## src/rtl/colour_seq.sv

```systemverilog
// Colour sequence store, LFSR colour generator and player-input checker.
// Define SEQ_FIXED_SEED_EN to seed the generator from SEED_INIT on every start.
module colour_seq #(
  parameter int          MAX_LEN   = 32,
  parameter logic [15:0] SEED_INIT = 16'hACE1
) (
  input  logic       clk,
  input  logic       reset,
  input  logic       rst_seedgen,
  input  logic       start,
  input  logic       load_colour,
  input  logic       flash_clk,
  input  logic [5:0] check_round,
  input  logic [5:0] current_round,
  input  logic [3:0] player_input,
  output logic       result,
  output logic [3:0] leds,
  output logic [5:0] seq_len,
  output logic       full
);

  localparam logic [5:0] LEN = 6'(MAX_LEN);

  function automatic logic [15:0] lfsr_step(input logic [15:0] s);
    return {s[14:0], s[15] ^ s[13] ^ s[12] ^ s[10]};
  endfunction

  logic [15:0] seed;
  logic [15:0] gen;
  logic [15:0] gen_init;
  logic        seed_run;
  logic [1:0]  mem [MAX_LEN];
  logic        fail_flag;
  logic [3:0]  last_input;
  logic [5:0]  idx;
  logic        idx_ok;
  logic [1:0]  colour;
  logic [3:0]  target;
  logic        hit;
  logic        wr;
  logic        pressed;

  assign full    = (seq_len == LEN);
  assign idx     = current_round - check_round;
  assign idx_ok  = (check_round != 6'd0) &&
                   (check_round <= current_round) &&
                   (idx < seq_len);
  assign target  = 4'b0001 << colour;
  assign hit     = idx_ok && (player_input == target);
  assign pressed = (player_input != 4'd0);
  assign wr      = load_colour && !full && !start && !rst_seedgen;

`ifdef SEQ_FIXED_SEED_EN
  assign gen_init = SEED_INIT;
`else
  assign gen_init = (seed == 16'd0) ? 16'h0001 : seed;
`endif

  always_comb begin
    colour = 2'd0;
    for (int i = 0; i < MAX_LEN; i++) begin
      if (idx == 6'(i)) colour = mem[i];
    end
  end

  always_comb begin
    leds = 4'd0;
    if (flash_clk) begin
      if (fail_flag)   leds = last_input;
      else if (idx_ok) leds = target;
    end
  end

  // Seed free-runs from rst_seedgen until start, so game start timing picks the sequence
  always_ff @(posedge clk or negedge reset) begin
    if (!reset) begin
      seed     <= SEED_INIT;
      seed_run <= 1'b0;
    end else if (rst_seedgen) begin
      seed     <= SEED_INIT;
      seed_run <= 1'b1;
    end else if (start) begin
      seed_run <= 1'b0;
    end else if (seed_run) begin
      seed     <= lfsr_step(seed);
    end
  end

  always_ff @(posedge clk or negedge reset) begin
    if (!reset) begin
      gen     <= 16'h0001;
      seq_len <= 6'd0;
    end else if (rst_seedgen) begin
      gen     <= gen;
    end else if (start) begin
      gen     <= gen_init;
      seq_len <= 6'd0;
    end else if (wr) begin
      gen     <= lfsr_step(gen);
      seq_len <= seq_len + 6'd1;
    end
  end

  // Colour storage survives start; only written entries are ever read back
  always_ff @(posedge clk) begin
    for (int i = 0; i < MAX_LEN; i++) begin
      if (wr && seq_len == 6'(i)) mem[i] <= gen[1:0];
    end
  end

  always_ff @(posedge clk or negedge reset) begin
    if (!reset) begin
      result     <= 1'b0;
      last_input <= 4'd0;
      fail_flag  <= 1'b0;
    end else begin
      if (pressed) begin
        result     <= hit;
        last_input <= player_input;
      end
      if (rst_seedgen || start) fail_flag <= 1'b0;
      else if (pressed && !hit) fail_flag <= 1'b1;
    end
  end

endmodule

```

## config.mk

```make
export PLATFORM = asap7
export DESIGN_NAME = colour_seq
export DESIGN_NICKNAME = d
export VERILOG_FILES = /design/src/rtl/colour_seq.sv
export SDC_FILE = /design/constraint.sdc
export NUM_CORES = 1
export LEC_CHECK = 0
export BUFFER_PORTS_ARGS = -buffer_cell BUFx2_ASAP7_75t_R
export CAP_MARGIN = 20
export CORE_MARGIN = 0.75
export CORE_UTILIZATION = 60
export CORNER = TC
export CTS_BUF_LIST = BUFx8_ASAP7_75t_R
export DETAILED_ROUTE_END_ITERATION = 10
export PLACE_DENSITY = 0.8
export SYNTH_ARGS = -nofsm -noshare
export SYNTH_HDL_FRONTEND = slang
export SYNTH_SLANG_ARGS = --single-unit
export TNS_END_PERCENT = 10
```

## constraint.sdc

```tcl
# times in ps, capacitances in fF
create_clock -name clk -period 1480 [get_ports clk]
set_clock_uncertainty 10 [all_clocks]
set_input_delay 148 -clock clk [delete_from_list [all_inputs] [get_ports clk]]
set_output_delay 148 -clock clk [all_outputs]
set_load 1 [all_outputs]
```

# == Yosys cells after proc, flatten, opt, wreduce, memory -nomap -nowiden ==
# Memory sizes are Yosys's and may differ from the RTL's.
# Index checks and enable logic that the tools add are counted.
# word_totals
ff_bits,45
ramBits,64
out_inout_bits,12
wordCells,375
mem_count,1
# classes
n_addsub,2
n_lt_le_gt_ge,2
eq_ne,65
n_shift,1
mux,204
bitwise_logic,7
reduce_logical,86
# mem_list
name,words,width,rd,rd_ports_with_merged_regs,wr,line,source
mem,32,2,32,0,1,32,logic [1:0] mem [MAX_LEN];
# op_table
operator,count
$eq 6x5->1 const B,32
$mux 5,31
$mux 2,63
$mux 1,99
$eq 6x4->1 const B,16
$mux 16,6
$reduce_or 2->1,31
$eq 6x3->1 const B,8
$logic_and 1x1->1,39
$eq 6x2->1 const B,4
$logic_not 16->1,1
$eq 6x1->1 const B,2
$logic_not 6->1,2
$mux 4,3
$mux 6,2
$reduce_bool 2->1,4
$add 6x1->6 const B,1
$eq 6x6->1 const B,1
$le 6x6->1,1
$lt 6x6->1,1
$reduce_bool 6->1,1
$sub 6x6->6,1
$xor 1x1->1,6
$eq 4x4->1,1
other kinds (7),11

# == Longest topological paths before layout ==
# Gate-level depths: netlist of the first run.
# logic_depth
depth_word,41
depth_mapped,19
depth_no_buf,17

# == Least setup slack after synthesis of the first run ==
# No wires, ideal clock.
# synth_timing
path_kind,input port to output port
from,input port current_round[0]
to,output port leds[3]
arrival_time_ps,584.9
t_required_ps,1322.0
path_slack_ps,737.1
cell_stages,17
path_cell_list,INVx1 -> AND2x2 -> FAx1 -> INVx1 -> MAJx2 -> MAJx2 -> XOR2x2 -> OAI21x1 -> OR4x1 -> OA211x2 -> OA211x2 -> AO21x1 -> OA21x2 -> BUFx6f -> OR3x1 -> OAI21x1 -> AND2x2
# synth_via
elab_chain_cells,38
word_cells_on_any_way,73
# synth_rtl
item,line,source
start: declaration,14,"input logic [5:0] current_round,"
$sub 6x6->6,44,assign idx = current_round - check_round;
$logic_not 6->1,62,if (idx == 6'(i)) colour = mem[i];
$mux 2 (32 in series),62,
$shl 1x2->4,48,assign target = 4'b0001 << colour;
$mux 4 *,70,else if (idx_ok) leds = target;
$mux 4 *,69,if (fail_flag) leds = last_input;
$mux 4 *,68,if (flash_clk) begin
end: declaration,17,"output logic [3:0] leds,"
# Every way passes the cells marked *; elsewhere a longest branch is shown, timed or not.

# == Worst setup path in the final report of the first run ==
# layout_timing
from,input port current_round[0]
to,output port leds[1]
# The elaborated chain is that of the path after synthesis.

==> impl_metrics.xml, run 1 <==
<?xml version="1.0" encoding="UTF-8"?>
<metrics>
  <group name="min_path">
    <metric name="holdPathStages" unit="">1</metric>
    <metric name="hold_path.class" unit="">reg -&gt; reg</metric>
  </group>
  <group name="logic_synthesis">
    <metric name="synthDominantCellAreaShare" unit="%">20.03</metric>
    <metric name="post_synth_num_cell_types" unit="">49</metric>
    <metric name="yosys.area.top_type" unit="">DFFHQNx1</metric>
    <metric name="synth-simple-area-share" unit="%">22.56</metric>
    <metric name="synth-adder-area-share" unit="%">1.486</metric>
    <metric name="synth.yosys.warnings" unit="">1</metric>
    <metric name="yosys.area_share.xor_xnor" unit="%">3.098</metric>
    <metric name="synth-seq-area-share" unit="%">38.34</metric>
    <metric name="postSynth.asyncResetShare" unit="%">41.28</metric>
    <metric name="mapped_avg_cell_area" unit="µm²">0.1335</metric>
    <metric name="syn-cell-area" unit="µm²">93.18</metric>
    <metric name="synth.top_cells.by_count" unit="">NAND2x1, OA21x2, DFFHQNx1, INVx1, AO21x1</metric>
    <metric name="synth_top_cells_by_area" unit="">DFFHQNx1, DFFASRHQNx1, NAND2x1, OA21x2, AO21x1</metric>
    <metric name="synth_seq_cells" unit="">109</metric>
    <metric name="synth_top_flop_cell" unit="">DFFHQNx1</metric>
    <metric name="synth_compound_gate_area_share" unit="%">28.16</metric>
    <metric name="dominant_combinational_cell_family_by_area_after_synthesis" unit="">compound AO/OA/AOI/OAI gates</metric>
    <metric name="post_synth_inst_count" unit="">698</metric>
    <metric name="synth.most_common_cell" unit="">NAND2x1</metric>
  </group>
  <group name="critical_path">
    <metric name="timing.critical_path.depth" unit="">18</metric>
    <metric name="setup.worst_path.start_class" unit="">primary input</metric>
    <metric name="critical_path.top_delay_family" unit="">compound AO/OA/AOI/OAI gates</metric>
    <metric name="cp_cell_sequence" unit="">BUFx2, INVx1, AND2x2, FAx1, INVx1, NAND2x1, OA22x2, OA21x2, OR3x1, AO21x1, AO31x2, AO221x1, AO21x1, OA21x2, OR3x1, OAI21x1, AND2x2, BUFx2</metric>
    <metric name="worst_setup_path_end_kind" unit="">primary output</metric>
    <metric name="crit_slowest_cell" unit="">FAx1</metric>
    <metric name="critPathKind" unit="">in -&gt; out</metric>
    <metric name="total_buffers_and_inverters_traversed_by_the_critical_path" unit="">4</metric>
    <metric name="timing.critical_path.arrival" unit="ps">761</metric>
    <metric name="crit_path_max_fanout" unit="">16</metric>
    <metric name="worstPathRequired" unit="ps">1322</metric>
    <metric name="worst-r2r-cell-count" unit="">9</metric>
    <metric name="timing.critical_path.slowest_cell_delay" unit="ps">136</metric>
  </group>
  <group name="die">
    <metric name="die_height" unit="µm">13.96</metric>
    <metric name="floorplan.initialDensity" unit="%">61.75</metric>
    <metric name="ioPinCount" unit="">34</metric>
    <metric name="fp.coreArea" unit="µm²">150.9</metric>
    <metric name="die_width" unit="µm">13.96</metric>
    <metric name="rows" unit="">45</metric>
    <metric name="design.die.area" unit="µm²">194.9</metric>
  </group>
  <group name="placed_design">
    <metric name="final_wtd_congestion" unit="">0.5689</metric>
    <metric name="placement.io_buffers" unit="">33</metric>
    <metric name="hpwl_after_detailed_placement" unit="µm">1383</metric>
    <metric name="placed_area" unit="µm²">97.18</metric>
  </group>
  <group name="clocking">
    <metric name="clkSinkCount" unit="">109</metric>
    <metric name="cts.path.max_buffers" unit="">2</metric>
    <metric name="post_cts_setup_buffers" unit="">0</metric>
    <metric name="clock_pin_slew_reported_for_the_worst_setup_and_hold_paths_after_clock_tree_synthesis" unit="ps">21</metric>
    <metric name="cts_resized" unit="">0</metric>
    <metric name="cts-hold-fix-buffers" unit="">0</metric>
    <metric name="insertion_delay" unit="ps">58</metric>
    <metric name="cts-root-buf" unit="">BUFx8</metric>
    <metric name="numCtsBuffers" unit="">9</metric>
    <metric name="cts_tree" unit="">built</metric>
    <metric name="cts-htree-levels" unit="">3</metric>
  </group>
  <group name="route">
    <metric name="route.detailed.vias_per_inst" unit="">7.946</metric>
    <metric name="total_length_of_routed_m4_wires" unit="µm">211</metric>
    <metric name="routed_wire_length_per_instance" unit="µm">2.202</metric>
    <metric name="total_length_of_routed_wires" unit="µm">1865</metric>
    <metric name="drcViolationCount" unit="">0</metric>
    <metric name="routed-via-count" unit="">6730</metric>
    <metric name="wl_m3" unit="µm">911</metric>
    <metric name="route.layer.m2.wl" unit="µm">720</metric>
    <metric name="antenna_left" unit="">0</metric>
    <metric name="pre_repair_dr_iteration_count" unit="">3</metric>
    <metric name="first_iter_violations" unit="">213</metric>
  </group>
  <group name="finish">
    <metric name="layout.cell_area.non_filler" unit="µm²">99.87</metric>
    <metric name="areaGrowthSynthToFinish" unit="%">7.182</metric>
    <metric name="final_layout_size_suffix_gt1_share" unit="%">31.31</metric>
    <metric name="layout.core_utilization" unit="%">66.18</metric>
    <metric name="num_antenna_cells" unit="">0</metric>
    <metric name="nNetsFinal" unit="">775</metric>
  </group>
  <group name="sta">
    <metric name="finalMaxSlewViolations" unit="">0</metric>
    <metric name="clock.fmax" unit="MHz">1088</metric>
    <metric name="finalCritPeriodShare" unit="%">62.11</metric>
    <metric name="finalSetupTns" unit="ps">0</metric>
    <metric name="final.hold.worst_slack" unit="ps">48.84</metric>
    <metric name="slew_headroom" unit="%">32.97</metric>
    <metric name="setup_violations" unit="">0</metric>
    <metric name="setup_repair_after_global_routing_missed_its_margin" unit="">no</metric>
    <metric name="final_hold_viol_count" unit="">0</metric>
    <metric name="worstMarginPinSlew" unit="ps">214.5</metric>
    <metric name="finalCriticalPeriod" unit="ps">919.3</metric>
  </group>
  <group name="power">
    <metric name="leakage" unit="nW">80.71</metric>
    <metric name="power.share.clock" unit="%">24.9</metric>
    <metric name="share_of_total_power_consumed_by_net_switching" unit="%">35.35</metric>
    <metric name="seq_power_share" unit="%">44.8</metric>
    <metric name="power_density" unit="nW/µm²">2319</metric>
    <metric name="cellInternalPower" unit="mW">0.1496</metric>
    <metric name="netSwitchingPower" unit="mW">0.08186</metric>
    <metric name="peakVddDrop" unit="mV">0.8302</metric>
    <metric name="power.share.combinational" unit="%">30.3</metric>
  </group>
  <group name="global_route">
    <metric name="globalRouteOverflowTotal" unit="">0</metric>
    <metric name="gr-usage-all-layers" unit="%">11.87</metric>
    <metric name="vias_in_the_first_global_route" unit="">5965</metric>
    <metric name="first_pass_grt_wire_length" unit="µm">2972</metric>
    <metric name="grt_max_degree" unit="">46</metric>
  </group>
  <group name="job">
    <metric name="maxCapViolations" unit="">0</metric>
  </group>
  <group name="status">
    <metric name="status" unit="">completed</metric>
  </group>
</metrics>
[power groups by stage]
stage | clock network, mW | registers [mW] | logic, mW
floorplan | 0 | 0.102 | 0.0670
global placement | 0 | 0.106 | 0.0683
detailed placement | 0 | 0.106 | 0.0693
CTS | 0.0576 | 0.104 | 0.0696
global route | 0.0601 | 0.104 | 0.0731
finish | 0.0577 | 0.104 | 0.0701
[stage by stage]
step	power, mW	setup WS, ps	cells
2_1_floorplan	0.1685	737.1	742
3_3_place_gp	0.1746	566.5	831
3_5_place_dp	0.1758	558.6	831
4_1_cts	0.2308	562.8	847
5_1_grt	0.2375	539.5	847
6_report	0.2316	560.7	847
[logic make-up after synthesis]
group / count (synthesis)
AO/OA/AOI/OAI: 231
AND/OR/NAND/NOR: 230
flip-flops: 109
buffers and inverters: 99
XOR/XNOR: 18
adder cells (fa/ha/maj): 10
other: 1
[final timing paths]
check	start	endpoint	slack [ps]
worst max-delay path	current_round[0]	leds[1]	561
worst min-delay path	last_input[0]	last_input[0]	49
worst max register to register	seq_len[3]	mem[1][19]	1007
worst min register to register	last_input[0]	last_input[0]	49
max in group asynchronous	reset	seed[7]	1250
min in group asynchronous	reset	seed_run	117
[area by class of cell]
cell class	instances	area, µm²
multi-input combinational	489	51.54
fill	771	51.03
timing repair buffer	33	2.406
clock inverter	7	1.123
inverter	65	2.916
tie	45	1.968
clock buffer	9	1.575
sequential	109	35.72
tap	90	2.624
[worst register-to-register path, stage by stage, from the launching register on]
cell and delay [ps]:
DFFASRHQNx1 93, AND2x2 50, AND3x1 32, AND3x1 27
NOR2x1 19, AND3x1 81, AND3x1 70, NAND2x1 35
NAND2x1 19, OA21x2 24
[layout by cell type (no fill, tap or decap), types with 3 or more instances in the layout]
cell	netlist	final
AND2x2	27	27
AND3x1	24	24
AND4x1	9	9
AND5x1	4	4
AO21x1	46	46
AO221x1	3	3
AO32x1	7	7
AOI21x1	13	13
AOI22x1	10	10
BUFx2	26	33
BUFx8	0	9
DFFASRHQNx1	45	45
DFFHQNx1	64	64
INVx1	62	63
MAJx2	9	9
NAND2x1	105	105
NAND3x1	3	3
NOR2x1	9	9
OA211x2	21	21
OA21x2	82	82
OA22x2	8	8
OAI21x1	12	12
OAI22x1	17	17
OR2x2	8	8
OR3x1	28	28
OR4x1	8	8
TIEHIx1	1	45
XNOR2x2	11	11
XOR2x2	7	7
[flip-flops by register name (all words and copies together), names as in the netlist]
name        count
seed           16
last_input      4
fail_flag       1
result          1
seq_len         6
gen            16
mem            64
seed_run        1
[routing by layer]
metal  vias to the layer above  share of wire, %  global-route usage, %
M2                        3710                39                  30.15
M3                         497                49                  23.25
M1                        2497                 -                      -
M7                           -                 0                      0
M5                           0               1.1                  1.759
M4                          26                11                  2.645
M6                           0                 0                      0
Power figures use the tool's default switching activity.
==> inputs of run 2 (changes only) <==
--- a/config.mk
+++ b/config.mk
@@ -5,10 +5,11 @@
 export SDC_FILE = /design/constraint.sdc
 export NUM_CORES = 1
 export LEC_CHECK = 0
+export ABC_AREA = 1
 export BUFFER_PORTS_ARGS = -buffer_cell BUFx2_ASAP7_75t_R
 export CAP_MARGIN = 20
 export CORE_MARGIN = 0.75
-export CORE_UTILIZATION = 60
+export CORE_UTILIZATION = 57
 export CORNER = TC
 export CTS_BUF_LIST = BUFx8_ASAP7_75t_R
 export DETAILED_ROUTE_END_ITERATION = 10
==> constraint.sdc (replaced) <==
# times in ps, capacitances in fF
create_clock -name clk -period 790 [get_ports clk]
set_clock_uncertainty 10 [all_clocks]
set_input_delay 79 -clock clk [delete_from_list [all_inputs] [get_ports clk]]
set_output_delay 79 -clock clk [all_outputs]
set_load 1 [all_outputs]
==> run 2 against run 1 <==
  * Critical path type unchanged
  * Flip-flop and latch count unchanged
  * Synthesized area rose by 9.2%
  * Utilization decreased by 3.5 points
  * Critical path depth is 8 higher
  * Largest cell class unchanged
==> impl_metrics.xml, run 2 <==
<?xml version="1.0" encoding="UTF-8"?>
<metrics>
  <group name="route">
    <metric name="wl_m3" unit="µm">968</metric>
    <metric name="pre_repair_dr_iteration_count" unit="">2</metric>
    <metric name="total_length_of_routed_m4_wires" unit="µm">209</metric>
    <metric name="route.layer.m2.wl" unit="µm">723</metric>
    <metric name="total_length_of_routed_wires" unit="µm">1936</metric>
    <metric name="routed_wire_length_per_instance" unit="µm">1.936</metric>
    <metric name="drcViolationCount" unit="">0</metric>
    <metric name="first_iter_violations" unit="">158</metric>
    <metric name="routed-via-count" unit="">7175</metric>
    <metric name="antenna_left" unit="">0</metric>
    <metric name="route.detailed.vias_per_inst" unit="">7.175</metric>
  </group>
  <group name="finish">
    <metric name="final_layout_size_suffix_gt1_share" unit="%">17.74</metric>
    <metric name="layout.cell_area.non_filler" unit="µm²">110.7</metric>
    <metric name="multiInputGateArea" unit="µm²">56.95</metric>
    <metric name="areaGrowthSynthToFinish" unit="%">8.801</metric>
    <metric name="regMostFlops" unit="">mem</metric>
    <metric name="layout.cells.most_common" unit="">INVx1</metric>
    <metric name="most_frequent_cells_in_the_layout" unit="">INVx1, NOR2x1, NAND2x1</metric>
    <metric name="total_of_fill_cells_in_the_finished_design" unit="">968</metric>
    <metric name="top_flop_regs" unit="">mem (64), gen (16), seed (16)</metric>
    <metric name="num_antenna_cells" unit="">0</metric>
    <metric name="nNetsFinal" unit="">920</metric>
    <metric name="largest_reg_flops" unit="">64</metric>
    <metric name="sequential_cell_area" unit="µm²">35.72</metric>
  </group>
  <group name="die">
    <metric name="design.die.area" unit="µm²">220.8</metric>
    <metric name="floorplan.initialDensity" unit="%">57.64</metric>
    <metric name="die_height" unit="µm">14.86</metric>
    <metric name="die_width" unit="µm">14.86</metric>
    <metric name="rows" unit="">49</metric>
    <metric name="fp.coreArea" unit="µm²">176.5</metric>
    <metric name="ioPinCount" unit="">34</metric>
  </group>
  <group name="logic_synthesis">
    <metric name="synthDominantCellAreaShare" unit="%">18.35</metric>
    <metric name="synth-seq-area-share" unit="%">35.12</metric>
    <metric name="post_synth_inst_count" unit="">832</metric>
    <metric name="mapped_avg_cell_area" unit="µm²">0.1222</metric>
    <metric name="synth.top_cells.by_count" unit="">INVx1, NOR2x1, NAND2x1, AO21x1, DFFHQNx1</metric>
    <metric name="synth_top_cells_by_area" unit="">DFFHQNx1, DFFASRHQNx1, NOR2x1, NAND2x1, AO21x1</metric>
    <metric name="synth_top_flop_cell" unit="">DFFHQNx1</metric>
    <metric name="post_synth_num_cell_types" unit="">43</metric>
    <metric name="synth.most_common_cell" unit="">INVx1</metric>
    <metric name="syn-cell-area" unit="µm²">101.7</metric>
    <metric name="synth_seq_cells" unit="">109</metric>
    <metric name="synth.yosys.warnings" unit="">1</metric>
    <metric name="postSynth.asyncResetShare" unit="%">41.28</metric>
    <metric name="yosys.area.top_type" unit="">DFFHQNx1</metric>
  </group>
  <group name="sta">
    <metric name="finalCriticalPeriod" unit="ps">723.4</metric>
    <metric name="finalMaxSlewViolations" unit="">0</metric>
    <metric name="clock.fmax" unit="MHz">1382</metric>
    <metric name="slew_headroom" unit="%">35.82</metric>
    <metric name="final_hold_viol_count" unit="">0</metric>
    <metric name="worstMarginPinSlew" unit="ps">205.4</metric>
    <metric name="finalCritPeriodShare" unit="%">91.57</metric>
    <metric name="setup_repair_after_global_routing_missed_its_margin" unit="">no</metric>
    <metric name="setup_violations" unit="">0</metric>
    <metric name="finalSetupTns" unit="ps">0</metric>
    <metric name="fin_ws" unit="ps">66.57</metric>
  </group>
  <group name="critical_path">
    <metric name="critPathMostFrequentCell" unit="">AOI21x1</metric>
    <metric name="crit_path_max_fanout" unit="">13</metric>
    <metric name="timing.critical_path.slowest_cell_delay" unit="ps">54</metric>
    <metric name="critPathKind" unit="">in -&gt; out</metric>
    <metric name="setup.worst_path.start_class" unit="">primary input</metric>
    <metric name="crit_slowest_cell" unit="">AOI21x1</metric>
    <metric name="worstPathRequired" unit="ps">701</metric>
    <metric name="timing.critical_path.arrival" unit="ps">634</metric>
    <metric name="worst_setup_path_end_kind" unit="">primary output</metric>
  </group>
  <group name="global_route">
    <metric name="grt_max_degree" unit="">46</metric>
    <metric name="vias_in_the_first_global_route" unit="">6385</metric>
    <metric name="first_pass_grt_wire_length" unit="µm">3077</metric>
    <metric name="globalRouteOverflowTotal" unit="">0</metric>
    <metric name="gr-usage-all-layers" unit="%">10.78</metric>
  </group>
  <group name="clocking">
    <metric name="insertion_delay" unit="ps">62</metric>
    <metric name="clock_pin_slew_reported_for_the_worst_setup_and_hold_paths_after_clock_tree_synthesis" unit="ps">22</metric>
    <metric name="cts-htree-levels" unit="">3</metric>
    <metric name="cts_tree" unit="">built</metric>
    <metric name="cts-hold-fix-buffers" unit="">0</metric>
    <metric name="post_cts_setup_buffers" unit="">0</metric>
    <metric name="clkSinkCount" unit="">109</metric>
    <metric name="numCtsBuffers" unit="">9</metric>
    <metric name="cts_resized" unit="">0</metric>
    <metric name="cts.path.max_buffers" unit="">2</metric>
    <metric name="cts-root-buf" unit="">BUFx8</metric>
  </group>
  <group name="power">
    <metric name="power_density" unit="nW/µm²">3578</metric>
    <metric name="leakage" unit="nW">90.05</metric>
    <metric name="peakVddDrop" unit="mV">1.446</metric>
    <metric name="total_power" unit="mW">0.3960</metric>
  </group>
  <group name="placed_design">
    <metric name="hpwl_after_detailed_placement" unit="µm">1503</metric>
    <metric name="placed_area" unit="µm²">107.1</metric>
    <metric name="pre_cts_slack" unit="ps">69.38</metric>
    <metric name="final_wtd_congestion" unit="">0.6029</metric>
    <metric name="placement.io_buffers" unit="">33</metric>
  </group>
  <group name="min_path">
    <metric name="hold_path.class" unit="">in -&gt; reg</metric>
  </group>
  <group name="status">
    <metric name="status" unit="">completed</metric>
  </group>
  <group name="job">
    <metric name="maxCapViolations" unit="">0</metric>
  </group>
</metrics>
==> run 2: cells by family (layout without fill, tap and decap cells) <==
logic type,count (synthesis),in the layout,synth area share (%)
DFF,109,109,35.12
and+or+nand+nor,314,314,30.28
xor gates and xnor gates,17,17,2.681
adders and majority gates,2,2,0.3297
buffers and inverters,176,202,8.845
other,1,45,0.04300
AOI/OAI and AO/OA,213,213,22.71
==> run 2: per-layer routing <==
metal | vias to the layer above | GRT usage, % | part of all wire (%)
M7 | - | 0 | 0
M3 | 446 | 21.43 | 50
M4 | 39 | 2.035 | 11
M1 | 2802 | - | -
M2 | 3888 | 26.54 | 37
M5 | 0 | 2.419 | 1.8
M6 | 0 | 0 | 0
==> run 2: metrics by stage <==
stage / util [%] / hold slack, ps / std cells
floorplan: - / 42.33 / 876
global placement: 60.68 / 46.42 / 984
detailed placement: 60.68 / 47.17 / 984
CTS: 62.71 / 32.05 / 1000
global route: 62.71 / 31.16 / 1000
finish: 62.71 / 33.43 / 1000
==> run 2: worst max-delay path, delay by kind of cell <==
kind / cells / cell delay, ps
compound gates: 9 / 194
xor+xnor: 1 / 37
fa+ha+maj: 1 / 33
buf+inv: 5 / 101
simple gates: 10 / 183
==> run 2: path summary, 6_finish.rpt <==
path	start	endpoint	slack, ps	depth (start not counted)
worst max-delay path	current_round[0]	leds[0]	67	26
worst min-delay path	player_input[1]	last_input[1]	33	2
worst max register to register	seq_len[3]	seq_len[4]	368	7
worst min register to register	gen[4]	gen[4]	45	1
max in group asynchronous	reset	seed[11]	632	1
min in group asynchronous	reset	gen[9]	44	1
==> run 2: where the power goes <==
part	total [mW]	internal [mW]	switching [mW]	leakage, nW
combinational	0.107	0.0360	0.0710	64.7
sequential	0.171	0.163	0.00853	21.8
clock	0.118	0.0480	0.0696	3.56
==> run 2: cell type report <==
class,instances,share of cell area (%)
repair buffers,37,2.543
multi-input cells,546,51.46
tie cells,45,1.779
inverters,149,6.113
flip-flops and latches,109,32.28
clock inverters,7,1.818
well taps,98,2.582
clock buffers,9,1.423
==> inputs of run 3 (changes only) <==
--- a/config.mk
+++ b/config.mk
@@ -8,12 +8,14 @@
 export ABC_AREA = 1
 export BUFFER_PORTS_ARGS = -buffer_cell BUFx2_ASAP7_75t_R
 export CAP_MARGIN = 20
+export CELL_PAD_IN_SITES_DETAIL_PLACEMENT = 1
+export CELL_PAD_IN_SITES_GLOBAL_PLACEMENT = 1
 export CORE_MARGIN = 0.75
-export CORE_UTILIZATION = 57
+export CORE_UTILIZATION = 46
 export CORNER = TC
 export CTS_BUF_LIST = BUFx8_ASAP7_75t_R
 export DETAILED_ROUTE_END_ITERATION = 10
-export PLACE_DENSITY = 0.8
+export PLACE_DENSITY_LB_ADDON = 0.1
 export SYNTH_ARGS = -nofsm -noshare
 export SYNTH_HDL_FRONTEND = slang
 export SYNTH_SLANG_ARGS = --single-unit
==> run 3 against run 2 <==
  * Non-clock buffer count rose by 2
  * First-iteration DRC count is 3.2% higher
  * Worst hold slack is essentially flat
  * Flip-flop and latch count unchanged
  * Fmax fell by 1.3%
  * Largest cell class unchanged
==> impl_metrics.xml, run 3 (synthesis gave the netlist of run 2 again) <==
<?xml version="1.0" encoding="UTF-8"?>
<metrics>
  <group name="finish">
    <metric name="num_antenna_cells" unit="">0</metric>
    <metric name="layout.cell_area.non_filler" unit="µm²">110.4</metric>
    <metric name="nNetsFinal" unit="">922</metric>
    <metric name="regMostFlops" unit="">mem</metric>
    <metric name="most_frequent_cells_in_the_layout" unit="">INVx1, NOR2x1, NAND2x1</metric>
    <metric name="final_layout_size_suffix_gt1_share" unit="%">17.92</metric>
    <metric name="layout.core_utilization" unit="%">50.98</metric>
    <metric name="top_flop_regs" unit="">mem (64), gen (16), seed (16)</metric>
    <metric name="areaGrowthSynthToFinish" unit="%">8.515</metric>
    <metric name="total_of_fill_cells_in_the_finished_design" unit="">1517</metric>
    <metric name="layout.cells.most_common" unit="">INVx1</metric>
    <metric name="largest_reg_flops" unit="">64</metric>
  </group>
  <group name="sta">
    <metric name="setup_repair_after_global_routing_missed_its_margin" unit="">no</metric>
    <metric name="setup_violations" unit="">0</metric>
    <metric name="clock.fmax" unit="MHz">1364</metric>
    <metric name="finalCriticalPeriod" unit="ps">733.1</metric>
    <metric name="final_hold_viol_count" unit="">0</metric>
    <metric name="finalMaxSlewViolations" unit="">0</metric>
    <metric name="finalCritPeriodShare" unit="%">92.79</metric>
    <metric name="slew_headroom" unit="%">24.56</metric>
    <metric name="worstMarginPinSlew" unit="ps">241.4</metric>
    <metric name="final.hold.worst_slack" unit="ps">33.47</metric>
    <metric name="finalSetupTns" unit="ps">0</metric>
  </group>
  <group name="power">
    <metric name="cellInternalPower" unit="mW">0.2464</metric>
    <metric name="share_of_total_power_consumed_by_net_switching" unit="%">38.00</metric>
    <metric name="power.share.clock" unit="%">29.4</metric>
    <metric name="power_density" unit="nW/µm²">3602</metric>
    <metric name="peakVddDrop" unit="mV">1.309</metric>
    <metric name="leakage" unit="nW">90.11</metric>
    <metric name="power.share.combinational" unit="%">27.3</metric>
    <metric name="netSwitchingPower" unit="mW">0.1510</metric>
    <metric name="seq_power_share" unit="%">43.2</metric>
  </group>
  <group name="route">
    <metric name="total_length_of_routed_wires" unit="µm">2343</metric>
    <metric name="route.detailed.vias_per_inst" unit="">7.053</metric>
    <metric name="pre_repair_dr_iteration_count" unit="">4</metric>
    <metric name="drcViolationCount" unit="">0</metric>
    <metric name="antenna_left" unit="">0</metric>
    <metric name="routed_wire_length_per_instance" unit="µm">2.315</metric>
    <metric name="first_iter_violations" unit="">163</metric>
    <metric name="routed-via-count" unit="">7138</metric>
  </group>
  <group name="placed_design">
    <metric name="hpwl_after_detailed_placement" unit="µm">1900</metric>
    <metric name="final_wtd_congestion" unit="">0.6131</metric>
    <metric name="placed_area" unit="µm²">107.5</metric>
    <metric name="placement.io_buffers" unit="">33</metric>
  </group>
  <group name="clocking">
    <metric name="cts-hold-fix-buffers" unit="">0</metric>
    <metric name="insertion_delay" unit="ps">61</metric>
    <metric name="clkSinkCount" unit="">109</metric>
    <metric name="cts-root-buf" unit="">BUFx8</metric>
    <metric name="cts_resized" unit="">0</metric>
    <metric name="numCtsBuffers" unit="">9</metric>
    <metric name="clock_pin_slew_reported_for_the_worst_setup_and_hold_paths_after_clock_tree_synthesis" unit="ps">22</metric>
    <metric name="post_cts_setup_buffers" unit="">0</metric>
    <metric name="cts-htree-levels" unit="">3</metric>
    <metric name="cts.path.max_buffers" unit="">2</metric>
    <metric name="cts_tree" unit="">built</metric>
  </group>
  <group name="status">
    <metric name="status" unit="">completed</metric>
  </group>
  <group name="die">
    <metric name="die_width" unit="µm">16.37</metric>
    <metric name="fp.coreArea" unit="µm²">216.5</metric>
    <metric name="design.die.area" unit="µm²">267.9</metric>
    <metric name="ioPinCount" unit="">34</metric>
    <metric name="rows" unit="">54</metric>
    <metric name="floorplan.initialDensity" unit="%">46.98</metric>
    <metric name="die_height" unit="µm">16.37</metric>
  </group>
  <group name="critical_path">
    <metric name="worstPathRequired" unit="ps">701</metric>
    <metric name="critPathKind" unit="">in -&gt; out</metric>
    <metric name="worst_setup_path_end_kind" unit="">primary output</metric>
    <metric name="setup.worst_path.start_class" unit="">primary input</metric>
    <metric name="timing.critical_path.arrival" unit="ps">644</metric>
    <metric name="crit_path_max_fanout" unit="">10</metric>
  </group>
  <group name="global_route">
    <metric name="vias_in_the_first_global_route" unit="">6865</metric>
    <metric name="grt_max_degree" unit="">46</metric>
    <metric name="first_pass_grt_wire_length" unit="µm">3642</metric>
    <metric name="gr-usage-all-layers" unit="%">10.95</metric>
    <metric name="globalRouteOverflowTotal" unit="">0</metric>
  </group>
  <group name="min_path">
    <metric name="hold_path.class" unit="">in -&gt; reg</metric>
  </group>
  <group name="job">
    <metric name="maxCapViolations" unit="">0</metric>
  </group>
</metrics>
-- run 3: changes by cell type in the layout (fill, tap and decap cells not counted) --
cell,before,now
BUFx3,3,6
BUFx6f,1,0
CKINVDCx6p67,3,0
INVx5,1,3
INVx8,0,1
-- run 3: cell type report --
class                           instances  area [µm²]  share of cell area, %
Tap cell                              108       3.149                  2.853
Timing Repair Buffer                   39       2.931                  2.655
Sequential cell                       109       35.72                  32.36
Multi-Input combinational cell        546       56.95                  51.60
Clock inverter                          7       1.312                  1.189
Clock buffer                            9       1.575                  1.427
Tie cell                               45       1.968                  1.783
Inverter                              149       6.765                  6.129
-- run 3: worst paths after layout --
kind                                  to             start  slack (ps)  depth (start not counted)
setup / recovery                 leds[0]  current_round[0]          57                         26
hold / removal             last_input[1]   player_input[1]          33                          2
setup reg to reg              seq_len[4]        seq_len[5]         351                          7
hold reg to reg                   gen[4]            gen[4]          47                          1
max in group asynchronous        seed[6]             reset         615                          1
min in group asynchronous        gen[14]             reset          38                          1
-- run 3: layer usage --
metal | up-vias | routed length [µm] | global-route usage [%]
M1 | 2806 | - | -
M2 | 4024 | 933 | 25.04
M3 | 261 | 1225 | 23.81
M4 | 47 | 133 | 1.660
M5 | 0 | 50 | 2.433
M6 | 0 | 0 | 0
M7 | - | 0 | 0
-- run 3: power groups by stage --
stage               Clock (mW)  Sequential, mW  Combinational [mW]
detailed placement           0           0.178               0.109
global placement             0           0.177               0.107
global route             0.122           0.173               0.114
floorplan                    0           0.176              0.0940
CTS                      0.118           0.172               0.109
finish                   0.117           0.172               0.109
-- run 3: through the flow --
stage / setup WS [ps] / power (mW) / std cells
floorplan: 162.2 / 0.2696 / 876
global placement: 68.28 / 0.2848 / 996
detailed placement: 53.88 / 0.2866 / 996
CTS: 54.07 / 0.3989 / 1012
global route: 29.13 / 0.4092 / 1012
finish: 56.93 / 0.3975 / 1012
-- run 3: critical path, cell delays in order --
cell and delay (ps):
BUFx2 16, INVx1 11, NAND2x1 25, INVx2 17, FAx1 36, NAND2x1 17, AOI21x1 17, XOR2x2 38
AOI21x1 54, BUFx3 43, NAND3x1 12, NAND2x1 21, NOR2x1 17, AOI21x1 15, OAI21x1 12, AOI21x1 14
OAI21x1 12, AOI21x1 16, NOR3x1 17, NAND3x1 20, NOR3x1 16, OAI21x1 27, NOR2x1 22, AO21x1 25
AND2x2 19, BUFx2 19
